File: src/rtl/priority_encoder_seq_pkg.sv
// Shared types and helpers for the sequential priority encoder: FSM state,
// mode encodings and the index-width rule used by every module in the slice.
package enc_pkg;

  typedef enum logic {
    IDLE = 1'b0,
    EMIT = 1'b1
  } enc_state_t;

  localparam logic MODE_DRAIN  = 1'b0;
  localparam logic MODE_SINGLE = 1'b1;

  // Index width for a vector of the given width; never narrower than one bit.
  function automatic int idx_width(input int width);
    return (width <= 2) ? 1 : $clog2(width);
  endfunction

endpackage

File: src/rtl/priority_encoder_seq_prio_find.sv
// Combinational priority finder: returns the index and one-hot mask of the
// priority bit of vec, plus whether any bit was set at all.
module prio_find
  import enc_pkg::*;
#(
  parameter int WIDTH     = 16,
  parameter bit MSB_FIRST = 1'b0,
  localparam int IDX_W    = idx_width(WIDTH)
) (
  input  logic [WIDTH-1:0] vec,
  output logic [IDX_W-1:0] idx,
  output logic             found,
  output logic [WIDTH-1:0] onehot
);

  // Scan so that the winning bit is the last one assigned.
  always_comb begin
    idx    = '0;
    found  = 1'b0;
    onehot = '0;
    if (MSB_FIRST) begin
      for (int i = 0; i < WIDTH; i++) begin
        if (vec[i]) begin
          idx       = IDX_W'(i);
          found     = 1'b1;
          onehot    = '0;
          onehot[i] = 1'b1;
        end
      end
    end else begin
      for (int i = WIDTH - 1; i >= 0; i--) begin
        if (vec[i]) begin
          idx       = IDX_W'(i);
          found     = 1'b1;
          onehot    = '0;
          onehot[i] = 1'b1;
        end
      end
    end
  end

endmodule

File: src/rtl/priority_encoder_seq.sv
// Registered priority encoder: captures a request vector, then emits either its
// priority index (single mode) or every set index in priority order (drain mode).
module priority_encoder_seq
  import enc_pkg::*;
#(
  parameter int WIDTH     = 16,
  parameter bit MSB_FIRST = 1'b0,
  localparam int IDX_W    = idx_width(WIDTH)
) (
  input  logic             clk,
  input  logic             rst_n,
  input  logic             enable,
  input  logic             inValid,
  output logic             inReady,
  input  logic [WIDTH-1:0] inVector,
  input  logic             inMode,
  output logic             outValid,
  input  logic             outReady,
  output logic [IDX_W-1:0] outIndex,
  output logic             outLast,
  output logic             outNone,
  output enc_state_t       dbg_state
);

  // Handshakes: a transfer happens on a rising edge where valid && ready; valid
  // never waits on ready, and an offered beat holds stable until it transfers.

  enc_state_t       state, state_n;
  logic [WIDTH-1:0] rem, rem_n;
  logic             mode_q, mode_n;
  logic [IDX_W-1:0] idx;
  logic             found;
  logic [WIDTH-1:0] onehot;
  logic             accept, retire, single_left;

  prio_find #(.WIDTH(WIDTH), .MSB_FIRST(MSB_FIRST)) u_find (
    .vec   (rem),
    .idx   (idx),
    .found (found),
    .onehot(onehot)
  );

  // Beat outputs derive only from registered state, so they hold under backpressure.
  assign single_left = ((rem & (rem - WIDTH'(1))) == '0);
  assign outValid    = (state == EMIT);
  assign outIndex    = outValid ? idx : '0;
  assign outNone     = outValid && !found;
  assign outLast     = outValid && ((mode_q == MODE_SINGLE) || single_left);
  assign retire      = outValid && outReady;
  assign inReady     = enable && rst_n && ((state == IDLE) || (retire && outLast));
  assign accept      = inValid && inReady;
  assign dbg_state   = state;

  always_comb begin
    state_n = state;
    rem_n   = rem;
    mode_n  = mode_q;
    case (state)
      IDLE: begin
        if (accept) begin
          state_n = EMIT;
          rem_n   = inVector;
          mode_n  = inMode;
        end
      end
      EMIT: begin
        if (retire) begin
          if (!outLast) begin
            rem_n = rem & ~onehot;
          end else if (accept) begin
            rem_n  = inVector;
            mode_n = inMode;
          end else begin
            state_n = IDLE;
            rem_n   = '0;
          end
        end
      end
      default: state_n = IDLE;
    endcase
  end

  always_ff @(posedge clk) begin
    if (!rst_n) begin
      state  <= IDLE;
      rem    <= '0;
      mode_q <= MODE_DRAIN;
    end else begin
      state  <= state_n;
      rem    <= rem_n;
      mode_q <= mode_n;
    end
  end

endmodule
File: config.mk
export PLATFORM = ihp-sg13g2
export DESIGN_NAME = priority_encoder_seq
export DESIGN_NICKNAME = d
export VERILOG_FILES = /design/src/rtl/priority_encoder_seq_pkg.sv /design/src/rtl/priority_encoder_seq_prio_find.sv /design/src/rtl/priority_encoder_seq.sv
export SDC_FILE = /design/constraint.sdc
export NUM_CORES = 1
export LEC_CHECK = 0
export BUFFER_PORTS_ARGS = -buffer_cell sg13g2_buf_1
export CORE_UTILIZATION = 45
export DETAILED_ROUTE_END_ITERATION = 7
export PLACE_DENSITY_LB_ADDON = 0.2
export SLEW_MARGIN = 40
export SYNTH_ARGS = -nofsm -noshare
export SYNTH_HDL_FRONTEND = slang
export SYNTH_SLANG_ARGS = --single-unit
export TNS_END_PERCENT = 30
File: constraint.sdc
create_clock -name clk -period 3 [get_ports clk]
set_clock_uncertainty 0.1 [all_clocks]
set_input_delay 0.15 -clock clk [delete_from_list [all_inputs] [get_ports clk]]
set_output_delay 0.15 -clock clk [all_outputs]
set_load 0.005 [all_outputs]
File: ihp-sg13g2_excerpts/config.mk
# Excerpt of ihp-sg13g2/config.mk
# A value set with ?= is a default, which the design's own settings replace.
export DONT_USE_CELLS += \
sg13g2_lgcp_1 \
sg13g2_sighold \
sg13g2_slgcp_1 \
sg13g2_dfrbp_2
export CORE_MARGIN ?= 17.5
export PLACE_DENSITY ?= 0.65
export MIN_ROUTING_LAYER    ?= Metal2
export MAX_ROUTING_LAYER    ?= Metal5
File: ihp-sg13g2_excerpts/tech.lef
# Excerpt of ihp-sg13g2/lef/sg13g2_tech.lef
LAYER Metal2
  TYPE ROUTING ;
  DIRECTION VERTICAL ;
  PITCH 0.48 ;
  WIDTH 0.20 ;
END Metal2
LAYER Metal3
  TYPE ROUTING ;
  DIRECTION HORIZONTAL ;
  PITCH 0.42 ;
  WIDTH 0.20 ;
END Metal3
LAYER Metal4
  TYPE ROUTING ;
  DIRECTION VERTICAL ;
  PITCH 0.48 ;
  WIDTH 0.20 ;
END Metal4
LAYER Metal5
  TYPE ROUTING ;
  DIRECTION HORIZONTAL ;
  PITCH 0.42 ;
  WIDTH 0.20 ;
END Metal5
# Excerpt of ihp-sg13g2/lef/sg13g2_stdcell.lef
SITE CoreSite
  CLASS CORE ;
  SIZE 0.48 BY 3.78 ;
END CoreSite
File: ihp-sg13g2_excerpts/setRC.tcl
# Excerpt of ihp-sg13g2/setRC.tcl
# Resistance in kohm and capacitance in pF, per um of wire. Final timing uses extracted values instead.
set_layer_rc -layer Metal2 -resistance 2.53519E-03 -capacitance 1.69121E-04
set_layer_rc -layer Metal3 -resistance 1.54329E-03 -capacitance 1.82832E-04
set_layer_rc -layer Metal4 -resistance 6.31424E-04 -capacitance 1.66454E-04
set_layer_rc -layer Metal5 -resistance 6.84051E-04 -capacitance 8.57431E-05
set_wire_rc -signal -resistance 2.07259E-03 -capacitance 1.73072E-04
set_wire_rc -clock -resistance 2.48603E-03 -capacitance 1.44812E-04
File: ihp-sg13g2_excerpts/cells.lib
/* An excerpt, not the whole library; the values are those that the flow read. It holds, for a
   selection of cell families, the type with the most total area after synthesis of run 1. Some
   cells of the worst setup path after synthesis of run 1 are included. Some of that path's arcs
   have their delay table, with only the index points near the path's slews and loads. Of an arc's
   conditions, only those that set its delay on the path are kept. Other cells, attributes and
   tables are omitted. */
/* ihp-sg13g2/lib/sg13g2_stdcell_typ_1p20V_25C.lib */
library (sg13g2_stdcell_typ_1p20V_25C) {
  delay_model : table_lookup;
  capacitive_load_unit (1,pf);
  leakage_power_unit : "1pW";
  time_unit : "1ns";
  voltage_unit : "1V";
  nom_temperature : 25;
  nom_voltage : 1.2;
  operating_conditions (sg13g2_stdcell_typ_1p20V_25C) {
    process : 1;
    temperature : 25;
    voltage : 1.2;
  }
  lu_table_template (TIMING_DELAY_7x7ds1) {
    variable_1 : input_net_transition;
    variable_2 : total_output_net_capacitance;
  }
  cell (sg13g2_a21o_1) {
    area : 12.7008;
    pin (X) {
      direction : "output";
      function : "((A1*A2)+B1)";
      timing () {
        related_pin : "A2";
        timing_sense : positive_unate;
        timing_type : combinational;
        when : "!B1";
        cell_rise (TIMING_DELAY_7x7ds1) {
          index_1 ("0.0186, 0.0966");
          index_2 ("0.001, 0.0234");
          values ( \
            "0.0846909, 0.155278", \
            "0.117911, 0.188922" \
          );
        }
      }
    }
    pin (A1) {
      direction : "input";
      capacitance : 0.00271758;
    }
    pin (A2) {
      direction : "input";
      capacitance : 0.00280734;
    }
    pin (B1) {
      direction : "input";
      capacitance : 0.00263163;
    }
  }
  cell (sg13g2_buf_8) {
    area : 23.5872;
    pin (X) {
      direction : "output";
      function : "A";
      timing () {
        related_pin : "A";
        timing_sense : positive_unate;
        timing_type : combinational;
        cell_rise (TIMING_DELAY_7x7ds1) {
          index_1 ("0.0186, 0.0966");
          index_2 ("0.001, 0.1872, 0.312");
          values ( \
            "0.0558704, 0.128711, 0.172578", \
            "0.0936785, 0.167695, 0.211413" \
          );
        }
      }
    }
    pin (A) {
      direction : "input";
      capacitance : 0.00856578;
    }
  }
  cell (sg13g2_dfrbpq_1) {
    area : 48.9888;
    cell_leakage_power : 510.516;
    pin (Q) {
      direction : "output";
      function : "IQ";
    }
    pin (CLK) {
      direction : "input";
      capacitance : 0.00276968;
    }
    pin (D) {
      direction : "input";
      capacitance : 0.00141962;
    }
    pin (RESET_B) {
      direction : "input";
      capacitance : 0.00508666;
    }
    ff (IQ,IQN) {
      clear : "RESET_B'";
      clocked_on : "CLK";
      next_state : "D";
    }
  }
  cell (sg13g2_nand2_1) {
    area : 7.2576;
    cell_leakage_power : 81.2456;
    pin (Y) {
      direction : "output";
      function : "!(A*B)";
    }
    pin (A) {
      direction : "input";
      capacitance : 0.00288593;
    }
    pin (B) {
      direction : "input";
      capacitance : 0.00297812;
    }
  }
  cell (sg13g2_nand4_1) {
    area : 10.8864;
    pin (Y) {
      direction : "output";
      function : "!(A*B*C*D)";
      timing () {
        related_pin : "B";
        timing_sense : negative_unate;
        timing_type : combinational;
        cell_fall (TIMING_DELAY_7x7ds1) {
          index_1 ("0.0186, 0.0966, 0.174");
          index_2 ("0.001, 0.0234, 0.039");
          values ( \
            "0.0712232, 0.249198, 0.371532", \
            "0.0971045, 0.281225, 0.404159", \
            "0.115536, 0.311595, 0.435433" \
          );
        }
      }
    }
    pin (A) {
      direction : "input";
      capacitance : 0.00287103;
    }
    pin (B) {
      direction : "input";
      capacitance : 0.00301034;
    }
    pin (C) {
      direction : "input";
      capacitance : 0.00302907;
    }
    pin (D) {
      direction : "input";
      capacitance : 0.00299934;
    }
  }
  cell (sg13g2_nor4_2) {
    area : 21.7728;
    pin (Y) {
      direction : "output";
      function : "!(A+B+C+D)";
      timing () {
        related_pin : "A";
        timing_sense : negative_unate;
        timing_type : combinational;
        cell_rise (TIMING_DELAY_7x7ds1) {
          index_1 ("0.0186, 0.0966, 0.174");
          index_2 ("0.001, 0.0468");
          values ( \
            "0.111204, 0.386114", \
            "0.13666, 0.41212", \
            "0.153314, 0.431654" \
          );
        }
      }
    }
    pin (A) {
      direction : "input";
      capacitance : 0.00575888;
    }
    pin (B) {
      direction : "input";
      capacitance : 0.00571716;
    }
    pin (C) {
      direction : "input";
      capacitance : 0.00567206;
    }
    pin (D) {
      direction : "input";
      capacitance : 0.00553397;
    }
  }
  cell (sg13g2_o21ai_1) {
    area : 9.072;
    cell_leakage_power : 126.64;
    pin (Y) {
      direction : "output";
      function : "!((A1+A2)*B1)";
      timing () {
        related_pin : "A2";
        timing_sense : negative_unate;
        timing_type : combinational;
        cell_rise (TIMING_DELAY_7x7ds1) {
          index_1 ("0.0966, 0.174");
          index_2 ("0.001, 0.0234");
          values ( \
            "0.0878974, 0.251992", \
            "0.108542, 0.286795" \
          );
        }
      }
    }
    pin (A1) {
      direction : "input";
      capacitance : 0.00337155;
    }
    pin (A2) {
      direction : "input";
      capacitance : 0.0033406;
    }
    pin (B1) {
      direction : "input";
      capacitance : 0.00320963;
    }
  }
}
; ---- Yosys cells after proc, flatten, opt, wreduce, memory -nomap -nowiden
; Cells that the tools add are included.
; Widths: inputs -> output; s select.
[totals]
inputBits = 22
ff_bits = 18
elab_cells = 86
output_inout_bits = 9
[classes]
addsub = 1
n_reduce_logical = 13
bitwise_logic = 4
muxes = 62
n_eq_ne = 3
[op_table]
columns = operator, count
row1 = $mux 16, 20
row2 = $mux 4, 17
row3 = $and 16x16->16, 2
row4 = $pmux 16 s2, 1
row5 = $mux 1, 22
row6 = $logic_not 16->1, 1
row7 = $not 16->16, 1
row8 = $sub 16x1->16 const B, 1
row9 = $logic_and 1x1->1, 7
row10 = $ne 2x2->1 const B, 2
row11 = $pmux 1 s2, 2
row12 = $reduce_and 2->1, 2
row13 = $logic_or 1x1->1, 2
row14 = $ne 2x1->1 const B, 1
row15 = $logic_not 1->1, 1
row16 = $not 1->1, 1

; ---- Depth between registers and ports, before layout
; Gate-level depths: netlist of run 1.
[logic_depth]
ltp_word = 21
ltp_mapped = 9
depth_no_buf = 7

; ---- By module
; From an unflattened synthesis of run 1, not the netlist that was laid out.
[unflattened]
hier_cells = 234
area_unflattened_um2 = 2959.2
[modules_own_cells]
columns = mod, instances, area_per_inst_um2, seq_area_each_um2, cells_per_inst
row1 = priority_encoder_seq, 1, 2378.6, 881.8, 175
row2 = prio_find, 1, 580.6, 0.0, 59

; ---- Worst setup path before layout of run 1
; OpenSTA, ideal clock, no wires.
[synth_path]
kind = register -> register
startpoint = reg rem[0]
endpoint = reg rem[0]
n_path_buf = 2
setup_slack_ns = 1.222
path_stages_with_launch = 10
t_arrival_ns = 1.562
cell_sequence = dfrbpq_1 nor4_2 buf_2 nand4_1 a22oi_1 nand4_1 o21ai_1 and3_2 buf_8 a21o_1
[synth_between]
elab_chain_cells = 13
word_cells_on_any_way = 18
classes_between = 1 x add/sub / 1 x eq/ne / 5 x mux / 3 x bitwise / 8 x reduce/logical
[synth_rtl]
columns = element, line_no
row1 = from (decl), priority_encoder_seq.sv:29  ; logic [WIDTH-1:0] rem, rem_n;
row2 = from (signal assigned), priority_encoder_seq.sv:90  ; rem <= rem_n;
row3 = $sub 16x1->16, priority_encoder_seq.sv:44  ; assign single_left = ((rem & (rem - WIDTH'(1))) == '0);
row4 = $and 16x16->16, priority_encoder_seq.sv:44
row5 = $logic_not 16->1, priority_encoder_seq.sv:44
row6 = $logic_or 1x1->1, priority_encoder_seq.sv:48  ; assign outLast = outValid && ((mode_q == MODE_SINGLE) || single_left);
row7 = $logic_and 1x1->1, priority_encoder_seq.sv:48
row8 = $logic_and 1x1->1, priority_encoder_seq.sv:50  ; assign inReady = enable && rst_n && ((state == IDLE) || (retire && outLast));
row9 = $logic_or 1x1->1, priority_encoder_seq.sv:50
row10 = $logic_and 1x1->1, priority_encoder_seq.sv:50
row11 = $logic_and 1x1->1, priority_encoder_seq.sv:51  ; assign accept = inValid && inReady;
row12 = $mux 16, priority_encoder_seq.sv:70  ; end else if (accept) begin
row13 = $mux 16, priority_encoder_seq.sv:68  ; if (!outLast) begin
row14 = $mux 16, priority_encoder_seq.sv:67  ; if (retire) begin
row15 = $pmux 16 s2, priority_encoder_seq.sv:58  ; case (state)
; Parallel ways exist; a longest one is shown, timed or not. The select of a mux whose other input is x is not followed.
; A chain may end at the register's enable or synchronous reset.

; ---- Final worst setup path of run 1
[layout_path]
startpoint = reg rem[0]
endpoint = reg rem[14]
; The elaborated chain is that of the path after synthesis.

; ---- Use of the excerpt's cells after synthesis of run 1
[synth_cell_usage]
columns = cell_type, count, total_area_um2
row1 = dfrbpq_1, 18, 881.8
row2 = o21ai_1, 28, 254.0
row3 = nand2_1, 26, 188.7
row4 = a21o_1, 14, 177.8
row5 = nand4_1, 11, 119.8
row6 = nor4_2, 4, 87.1
row7 = buf_8, 3, 70.8
row8 = other types (23), 102, 936.1
row9 = all cells, 206, 2716.0

; ---- Slew, load and delay along the worst setup path after synthesis of run 1
; OpenSTA, ideal clock, no wires.
[synth_path_start]
kind = register -> register
launch_clk_at_ns = 0.0000
[synth_arcs]
columns = cell_type, arc, edge_in_out, in_slew_ns, load_pF, cell_delay_ns, out_arrival_ns
row1 = dfrbpq_1, CLK to Q, rise to fall, 0.0000, 0.0232, 0.1996, 0.1996
row2 = nor4_2, A to Y, fall to rise, 0.0781, 0.0118, 0.1956, 0.3952
row3 = buf_2, A to X, rise to rise, 0.1637, 0.0310, 0.1619, 0.5571
row4 = nand4_1, A to Y, rise to fall, 0.0766, 0.0030, 0.0934, 0.6506
row5 = a22oi_1, A2 to Y, fall to rise, 0.1033, 0.0031, 0.1058, 0.7564
row6 = nand4_1, B to Y, rise to fall, 0.0750, 0.0095, 0.1588, 0.9152
row7 = o21ai_1, A2 to Y, fall to rise, 0.1428, 0.0203, 0.2490, 1.1642
row8 = and3_2, A to X, rise to rise, 0.2396, 0.0144, 0.2189, 1.3832
row9 = buf_8, A to X, rise to rise, 0.0619, 0.0285, 0.0877, 1.4709
row10 = a21o_1, A2 to X, rise to rise, 0.0296, 0.0014, 0.0906, 1.5615
[synth_path_end]
t_arrival_ns = 1.5615
required_ns = 2.7836
setup_slack_ns = 1.2220

==> flow_summary.json, run 1 <==
{
  "cts_tree": "done",
  "ys_top_cells_by_area": "dfrbpq_1 32%, o21ai_1 9.4%, nand2_1 6.9%",
  "drtAntennaViolNets": 0,
  "p_int_uw": 472,
  "overflow": 0,
  "holdBufCountCts": 0,
  "clk_transition_reported_paths_ns": 0.04,
  "setup_viol": 0,
  "die_x_um": 113,
  "hold_viol": 0,
  "hold_class": "in -> reg",
  "r2r_slack_ns": 0.64,
  "cts_sinks": 18,
  "crit_type": "reg -> reg",
  "min_path_cells": 2,
  "first_global_vias": 1578,
  "outcome": "complete, no violations",
  "viasPerCell": 5.99,
  "final_common_cell": "buf_1",
  "ys.warnings.count": 1,
  "hold_slack_ns": 0.0433,
  "drt_iter0_markers": 126,
  "timing.rr.end": "rem[14]",
  "ys_seq_elements": 18,
  "clock_latency_ns": 0.19,
  "start_util": 0.465,
  "hpwlAfterDp_um": 4610,
  "syn-cell-area_um2": 2720,
  "drc": 0,
  "max_freq_mhz": 424,
  "firstDrtPassIters": 4,
  "p_sw_uw": 175,
  "tightest_slew_ns": 0.354,
  "end_kind": "flip-flop",
  "cts_resized": 0,
  "final_cell_mix": "40 x buf_1, 28 x o21ai_1, 26 x nand2_1",
  "core_area_um2": 5840,
  "pwr-share-clk": 0.185,
  "combPwrFrac": 0.250,
  "crit_fanout": 8,
  "rr_startpoint": "rem[0]",
  "globalplace.congestion": 0.475,
  "fin_cells": 258,
  "cts_post_setup_buffers_inserted": 0,
  "grt_max_degree": 9,
  "worst_r2r_path_depth": 9,
  "min_from": "inVector[11]",
  "taps": 0,
  "maxSlewViolCount": 0,
  "maxCapViolCount": 0,
  "port_buffers": 30,
  "rows": 20,
  "fin_tns_setup_ns": 0,
  "vias": 1545,
  "seqPwrFrac": 0.565,
  "dieArea_um2": 12700,
  "setup_ws_ns": 0.639,
  "die_h_um": 113,
  "yosys.area.top_type_share": 0.325,
  "drt-wirelength-per-cell_um": 22.4,
  "avgSynthCellArea_um2": 13.2,
  "place_inst": 251,
  "holdPathEnd": "rem[11]",
  "fin_area_um2": 3020,
  "slew_headroom": 0.859,
  "dpl-instance-area_um2": 2940,
  "drv_fanout": 0,
  "crit_path_start_kind": "flip-flop",
  "arrival_ns": 2.33,
  "antenna_found_initial": 0,
  "grt_pass1_wl_um": 9600,
  "place_ws_ns": 0.667,
  "synth_seq_area_share": 0.325,
  "yosysTopAreaCell": "dfrbpq_1",
  "ys_types": 30,
  "syn2layout_area_growth_pct": 11.3,
  "nNetsFinal": 280,
  "required_ns": 2.97,
  "synthCells": 206,
  "io_pins": 31,
  "cts_buffers": 5,
  "h-tree-depth": 2,
  "peakVddDrop_uv": 2370,
  "grt_usage": 0.0669,
  "swShare": 0.270,
  "min_period_ns": 2.36,
  "clockBufferDepth": 2,
  "n_antenna_cell": 0,
  "totalWireLength_um": 5770,
  "layout-drive-gt1-share": 0.0465,
  "grt_setup_unrepaired": "false",
  "p_leak_nw": 181,
  "post-route-period-util": 0.787,
  "root_buffer": "buf_4",
  "p_per_area_nw_per_um2": 214
}
==> worst max-delay path by stage <==
stage | endpoint | depth (start not counted) | slack [ns] | startpoint
CTS | rem[14] | 9 | 0.64 | rem[0]
finish | rem[14] | 9 | 0.64 | rem[0]
detailed placement | rem[14] | 9 | 0.67 | rem[0]
global route | rem[14] | 9 | 0.43 | rem[0]
floorplan | rem[0] | 9 | 1.22 | rem[0]
global placement | rem[13] | 9 | 0.75 | rem[0]
==> cells by family (layout without fill, tap and decap cells) <==
group	after synthesis	after routing	synth area share
other	1	18	0.00267
buffers and inverters	26	61	0.0982
and+or+nand+nor	102	102	0.350
DFF	18	18	0.325
AOI/OAI and AO/OA	59	59	0.224
==> routing by layer <==
metal	GRT usage	routed length, um
Metal5	0	0
Metal3	0.101	2520
Metal2	0.175	3070
Metal4	0	180
==> flip-flops by register name, summed over array words and instances (netlist names) <==
register	flops
rem	16
dbg_state	1
mode_q	1
==> layout make-up <==
cell class	count	area [um^2]
Tie cell	18	131
Multi-Input combinational cell	161	1560
Fill cell	382	2820
Sequential cell	18	882
Timing Repair Buffer	40	290
Clock buffer	5	72.6
Inverter	14	76.2
Clock inverter	2	10.9
==> through the flow <==
stage                      util  total power [mW]
after global placement    0.503             0.530
after floorplan               -             0.490
final                     0.517             0.647
after global routing      0.517             0.685
after detailed placement  0.503             0.530
after CTS                 0.517             0.651
==> Yosys cell counts, drive strengths merged <==
| master | instances |
|---|---|
| buf | 11 |
| nor2 | 17 |
| nand2b | 6 |
| a221oi | 3 |
| nand3 | 12 |
| and2 | 5 |
| dfrbpq | 18 |
| nand4 | 11 |
| inv | 14 |
| dlygate4sd1 | 1 |
| a22oi | 4 |
| or2 | 1 |
| a21o | 14 |
| tiehi | 1 |
| nor4 | 7 |
| a21oi | 10 |
| nor2b | 3 |
| and4 | 2 |
| and3 | 3 |
| nor3 | 8 |
| o21ai | 28 |
| nand2 | 27 |
==> power groups by stage <==
stage / Combinational (mW) / Sequential [mW] / Clock [mW]
2_1_floorplan: 0.126 / 0.364 / 0
3_3_place_gp: 0.161 / 0.369 / 0
3_5_place_dp: 0.160 / 0.369 / 0
4_1_cts: 0.161 / 0.366 / 0.124
5_1_grt: 0.183 / 0.368 / 0.133
6_report: 0.162 / 0.366 / 0.120
==> critical path, stage by stage, from the launching register on <==
cell	delay, ns
dfrbpq_1	0.24
nor4_2	0.31
buf_1	0.22
nand4_1	0.12
a22oi_1	0.11
nand4_1	0.19
o21ai_1	0.35
and3_2	0.26
buf_1	0.19
a21o_1	0.15
(Power assumes the default switching activity.)
==> run 2, diff against run 1 <==
==> constraint.sdc (replaced) <==
create_clock -name clk -period 2.5 [get_ports clk]
set_clock_uncertainty 0.1 [all_clocks]
set_input_delay 0.125 -clock clk [delete_from_list [all_inputs] [get_ports clk]]
set_output_delay 0.125 -clock clk [all_outputs]
set_load 0.005 [all_outputs]
==> run 2 against run 1 <==
Total power rose by 21%. Sequential power rose by 20%. Hold slack got worse by 0.025 ns. Critical path depth fell by 1. Core utilization rose by 0.12 points. Count of clock-buffer cells in the layout did not move. Die area did not move. Clock power rose by 22%. Non-clock buffer count rose by 1. Sequential cell count did not move.
==> flow_summary.json, run 2 (same netlist as run 1, synthesis figures left out) <==
{
  "outcome": "complete, no violations",
  "hpwlAfterDp_um": 4650,
  "clock_latency_ns": 0.19,
  "dpl-instance-area_um2": 2950,
  "start_util": 0.465,
  "layout-drive-gt1-share": 0.0463,
  "fin_area_um2": 3030,
  "maxSlewViolCount": 0,
  "hold_class": "in -> reg",
  "nNetsFinal": 281,
  "drv_fanout": 0,
  "min_period_ns": 2.21,
  "wl_metal4_um": 234,
  "p_per_area_nw_per_um2": 258,
  "holdBufCountCts": 0,
  "drc": 0,
  "p_leak_nw": 185,
  "globalplace.congestion": 0.466,
  "p_int_uw": 567,
  "drt-wirelength-per-cell_um": 22.7,
  "firstDrtPassIters": 4,
  "crit_path_start_kind": "flip-flop",
  "grt_pass1_wl_um": 9700,
  "post-route-util": 0.519,
  "h-tree-depth": 2,
  "die_x_um": 113,
  "required_ns": 2.28,
  "wl_metal2_um": 2940,
  "cp_cell_sequence": "nor4_2 > nand3_1 > nor4_2 > nor2_2 > o21ai_1 > buf_1 > and4_1 > buf_1",
  "cts_buffers": 5,
  "final_common_cell": "buf_1",
  "worst_r2r_path_depth": 8,
  "largest_register_ffs": 16,
  "drtAntennaViolNets": 0,
  "power_uw": 781,
  "clk_transition_reported_paths_ns": 0.04,
  "cts_sinks": 18,
  "rr_startpoint": "rem[4]",
  "max_stage_delay_ns": 0.35,
  "slowest_stage": "nor4_2",
  "crit_family": "simple AND/OR/NAND/NOR gates",
  "antenna_found_initial": 0,
  "min_path_cells": 2,
  "syn2layout_area_growth_pct": 11.6,
  "setup_viol": 0,
  "port_buffers": 30,
  "cts_resized": 0,
  "hold_viol": 0,
  "io_pins": 31,
  "crit_type": "reg -> out",
  "post-route-period-util": 0.883,
  "nFillCells": 354,
  "metal2_usage": 0.172,
  "cts_post_setup_buffers_inserted": 0,
  "timing.rr.end": "rem[5]",
  "min_from": "inVector[7]",
  "first_global_vias": 1636,
  "r2r_slack_ns": 0.38,
  "slew_headroom": 0.862,
  "grt-busiest-layer": "Metal2",
  "final_cell_mix": "41 x buf_1, 28 x o21ai_1, 26 x nand2_1",
  "core_area_um2": 5840,
  "crit_fanout": 8,
  "maxCapViolCount": 0,
  "grt_max_degree": 9,
  "metal3_length_um": 2710,
  "rows": 20,
  "clockBufferDepth": 2,
  "dieArea_um2": 12700,
  "fin_cells": 259,
  "tightest_slew_ns": 0.346,
  "cts_tree": "done",
  "overflow": 0,
  "registers.top_by_ff_count": "rem",
  "swShare": 0.274,
  "drt_iter0_markers": 75,
  "combPwrFrac": 0.249,
  "end_kind": "output port",
  "taps": 0,
  "metal4_usage": 0,
  "p_sw_uw": 214,
  "totalWireLength_um": 5890,
  "root_buffer": "buf_4",
  "pwr-share-clk": 0.188,
  "seqPwrFrac": 0.563,
  "path_buf_inv": 2,
  "viasPerCell": 6.24,
  "peakVddDrop_uv": 3640,
  "arrival_ns": 1.98,
  "place_inst": 252,
  "use_metal3": 0.106,
  "grt_setup_unrepaired": "false",
  "n_antenna_cell": 0,
  "grt_usage": 0.0677,
  "vias": 1617,
  "holdPathEnd": "rem[7]",
  "die_h_um": 113,
  "max_freq_mhz": 453,
  "fin_tns_setup_ns": 0
}
-- run 2: cell types whose count changed in the layout (fill, tap and decap cells not counted) --
cell   before  now
buf_1      40   41
-- run 2: metrics by stage --
stage | hold WS, ns | worst slack, ns
2_1_floorplan | 0.141 | 0.722
3_3_place_gp | 0.209 | 0.506
3_5_place_dp | 0.210 | 0.428
4_1_cts | 0.0131 | 0.304
5_1_grt | 0.00852 | 0.102
6_report | 0.0186 | 0.293
-- run 2: layout make-up --
| class | count | area, um^2 | area share |
|---|---|---|---|
| multi-input combinational | 161 | 1560 | 0.515 |
| sequential | 18 | 882 | 0.291 |
| timing repair buffer | 41 | 298 | 0.0982 |
| tie | 18 | 131 | 0.0431 |
| inverter | 14 | 76.2 | 0.0251 |
| clock buffer | 5 | 72.6 | 0.0240 |
| clock inverter | 2 | 10.9 | 0.00359 |
-- run 2: worst max path at each step --
| stage | startpoint | to | cells after the start |
|---|---|---|---|
| floorplan | rem[0] | rem[0] | 9 |
| global placement | rem[5] | rem[4] | 8 |
| detailed placement | rem[4] | rem[5] | 8 |
| CTS | rem[4] | inReady | 8 |
| global route | rem[4] | inReady | 8 |
| finish | rem[4] | inReady | 8 |
-- run 2: power by group through the flow --
stage	Sequential, mW	Clock [mW]	Combinational, mW
2_1_floorplan	0.437	0	0.151
3_3_place_gp	0.444	0	0.194
3_5_place_dp	0.445	0	0.192
4_1_cts	0.440	0.151	0.193
5_1_grt	0.443	0.164	0.220
6_report	0.440	0.147	0.194
-- run 2: routing by layer --
metal	up-vias	share of wire
Metal4	2	0.040
Metal3	48	0.46
Metal2	731	0.50
Metal1	836	-
Metal5	-	0.0010
==> run 3, diff against run 2 <==
--- a/config.mk
+++ b/config.mk
@@ -6,7 +6,8 @@
 export NUM_CORES = 1
 export LEC_CHECK = 0
 export BUFFER_PORTS_ARGS = -buffer_cell sg13g2_buf_1
-export CORE_UTILIZATION = 45
+export CORE_ASPECT_RATIO = 2
+export CORE_UTILIZATION = 29
 export DETAILED_ROUTE_END_ITERATION = 7
 export PLACE_DENSITY_LB_ADDON = 0.2
 export SLEW_MARGIN = 40
==> run 3 against run 2 <==
Core utilization shrank 18 points. Final cell count is 0.77% higher. Register-to-register slack about the same. Hold slack better by 0.00051 ns. Combinational power up 6%. First-iteration DRC count increased by 110%. Fmax rose by 1.7%. Largest cell class unchanged.
==> flow_summary.json, run 3 (same netlist as run 1, synthesis figures left out) <==
{
  "outcome": "complete, no violations",
  "end_kind": "output port",
  "final_cell_mix": "42 x buf_1, 28 x o21ai_1, 26 x nand2_1",
  "vias": 1626,
  "hpwlAfterDp_um": 5580,
  "crit_type": "reg -> out",
  "crit_fanout": 7,
  "port_buffers": 30,
  "wl_metal2_um": 4170,
  "registers.top_by_ff_count": "rem",
  "io_pins": 31,
  "dpl-instance-area_um2": 2950,
  "min_period_ns": 2.17,
  "start_util": 0.301,
  "largest_register_ffs": 16,
  "fin_area_um2": 3050,
  "grt_max_degree": 9,
  "globalplace.congestion": 0.489,
  "p_per_area_nw_per_um2": 259,
  "taps": 0,
  "die_h_um": 172,
  "nNetsFinal": 283,
  "overflow": 0,
  "first_global_vias": 1614,
  "drt-wirelength-per-cell_um": 26.5,
  "grt_setup_unrepaired": "false",
  "fin_tns_setup_ns": 0,
  "layout-drive-gt1-share": 0.0460,
  "hold_viol": 0,
  "peakVddDrop_uv": 2060,
  "tightest_slew_ns": 0.359,
  "cts_sinks": 18,
  "core_area_um2": 9020,
  "maxSlewViolCount": 0,
  "max_freq_mhz": 461,
  "cts_buffers": 5,
  "die_x_um": 103,
  "grt_pass1_wl_um": 10600,
  "root_buffer": "buf_4",
  "wl_metal4_um": 220,
  "slew_headroom": 0.857,
  "totalWireLength_um": 6910,
  "arrival_ns": 1.95,
  "p_leak_nw": 375,
  "final_common_cell": "buf_1",
  "metal3_length_um": 2520,
  "hold_class": "in -> reg",
  "setup_viol": 0,
  "clock_latency_ns": 0.18,
  "rows": 35,
  "drv_fanout": 0,
  "h-tree-depth": 2,
  "syn2layout_area_growth_pct": 12.4,
  "cts_resized": 0,
  "required_ns": 2.28,
  "antenna_found_initial": 0,
  "nFillCells": 641,
  "grt_usage": 0.0559,
  "cts_tree": "done",
  "clockBufferDepth": 2,
  "dieArea_um2": 17800,
  "n_antenna_cell": 0,
  "post-route-period-util": 0.868,
  "drtAntennaViolNets": 0,
  "drc": 0,
  "viasPerCell": 6.23,
  "crit_path_start_kind": "flip-flop",
  "maxCapViolCount": 0,
  "clk_transition_reported_paths_ns": 0.04,
  "drt_iter0_markers": 156,
  "firstDrtPassIters": 4
}
run 3: cell types whose count changed in the layout (fill, tap and decap cells not counted):
cell           delta
buf_1             +1
dlygate4sd3_1     +1
run 3: final timing paths:
kind / start / to / slack, ns / depth (start not counted)
max reg2reg: rem[0] / rem[0] / 0.38 / 9
min reg2reg: rem[1] / rem[1] / 0.29 / 2
max: rem[0] / inReady / 0.33 / 9
min: inVector[9] / rem[9] / 0.02 / 2
run 3: where the power goes:
group / internal, mW / switching (mW)
Combinational: 0.0767 / 0.128
Sequential: 0.417 / 0.0232
Clock: 0.0759 / 0.0709
Total: 0.569 / 0.222
run 3: timing repair:
action	4_1_cts	5_1_grt
hold endpoints to repair	0	1
setup buffers	0	0
hold buffers	0	1
run 3: area by class of cell:
class	instances	area, um^2	area share
multi-input combinational	161	1560	0.511
sequential	18	882	0.289
timing repair buffer	43	321	0.105
tie	18	131	0.0428
inverter	14	76.2	0.0250
clock buffer	5	72.6	0.0238
clock inverter	2	10.9	0.00357
run 3: through the flow:
| step | utilization | cells | power, mW | hold WS [ns] | setup slack, ns |
|---|---|---|---|---|---|
| 3_5_place_dp | 0.328 | 253 | 0.645 | 0.213 | 0.425 |
| 6_report | 0.339 | 261 | 0.792 | 0.0191 | 0.329 |
| 2_1_floorplan | - | 223 | 0.588 | 0.141 | 0.722 |
| 3_3_place_gp | 0.328 | 253 | 0.647 | 0.208 | 0.439 |
| 5_1_grt | 0.339 | 261 | 0.838 | 0.00205 | 0.146 |
| 4_1_cts | 0.337 | 260 | 0.794 | 0.0101 | 0.328 |
run 3: per-layer routing:
| metal | global-route usage | up-vias | part of all wire |
|---|---|---|---|
| Metal3 | 0.0688 | 31 | 0.36 |
| Metal4 | 0.00251 | 0 | 0.032 |
| Metal5 | 0 | - | 0 |
| Metal1 | - | 840 | - |
| Metal2 | 0.167 | 755 | 0.60 |
run 3: critical path, stage by stage (launching register included):
cell and delay [ns]:
dfrbpq_1 0.23, nor4_2 0.32, buf_1 0.16, nand3_1 0.21, nor4_2 0.19, nor2_2 0.10
o21ai_1 0.13, buf_1 0.16, and4_1 0.17, buf_1 0.08
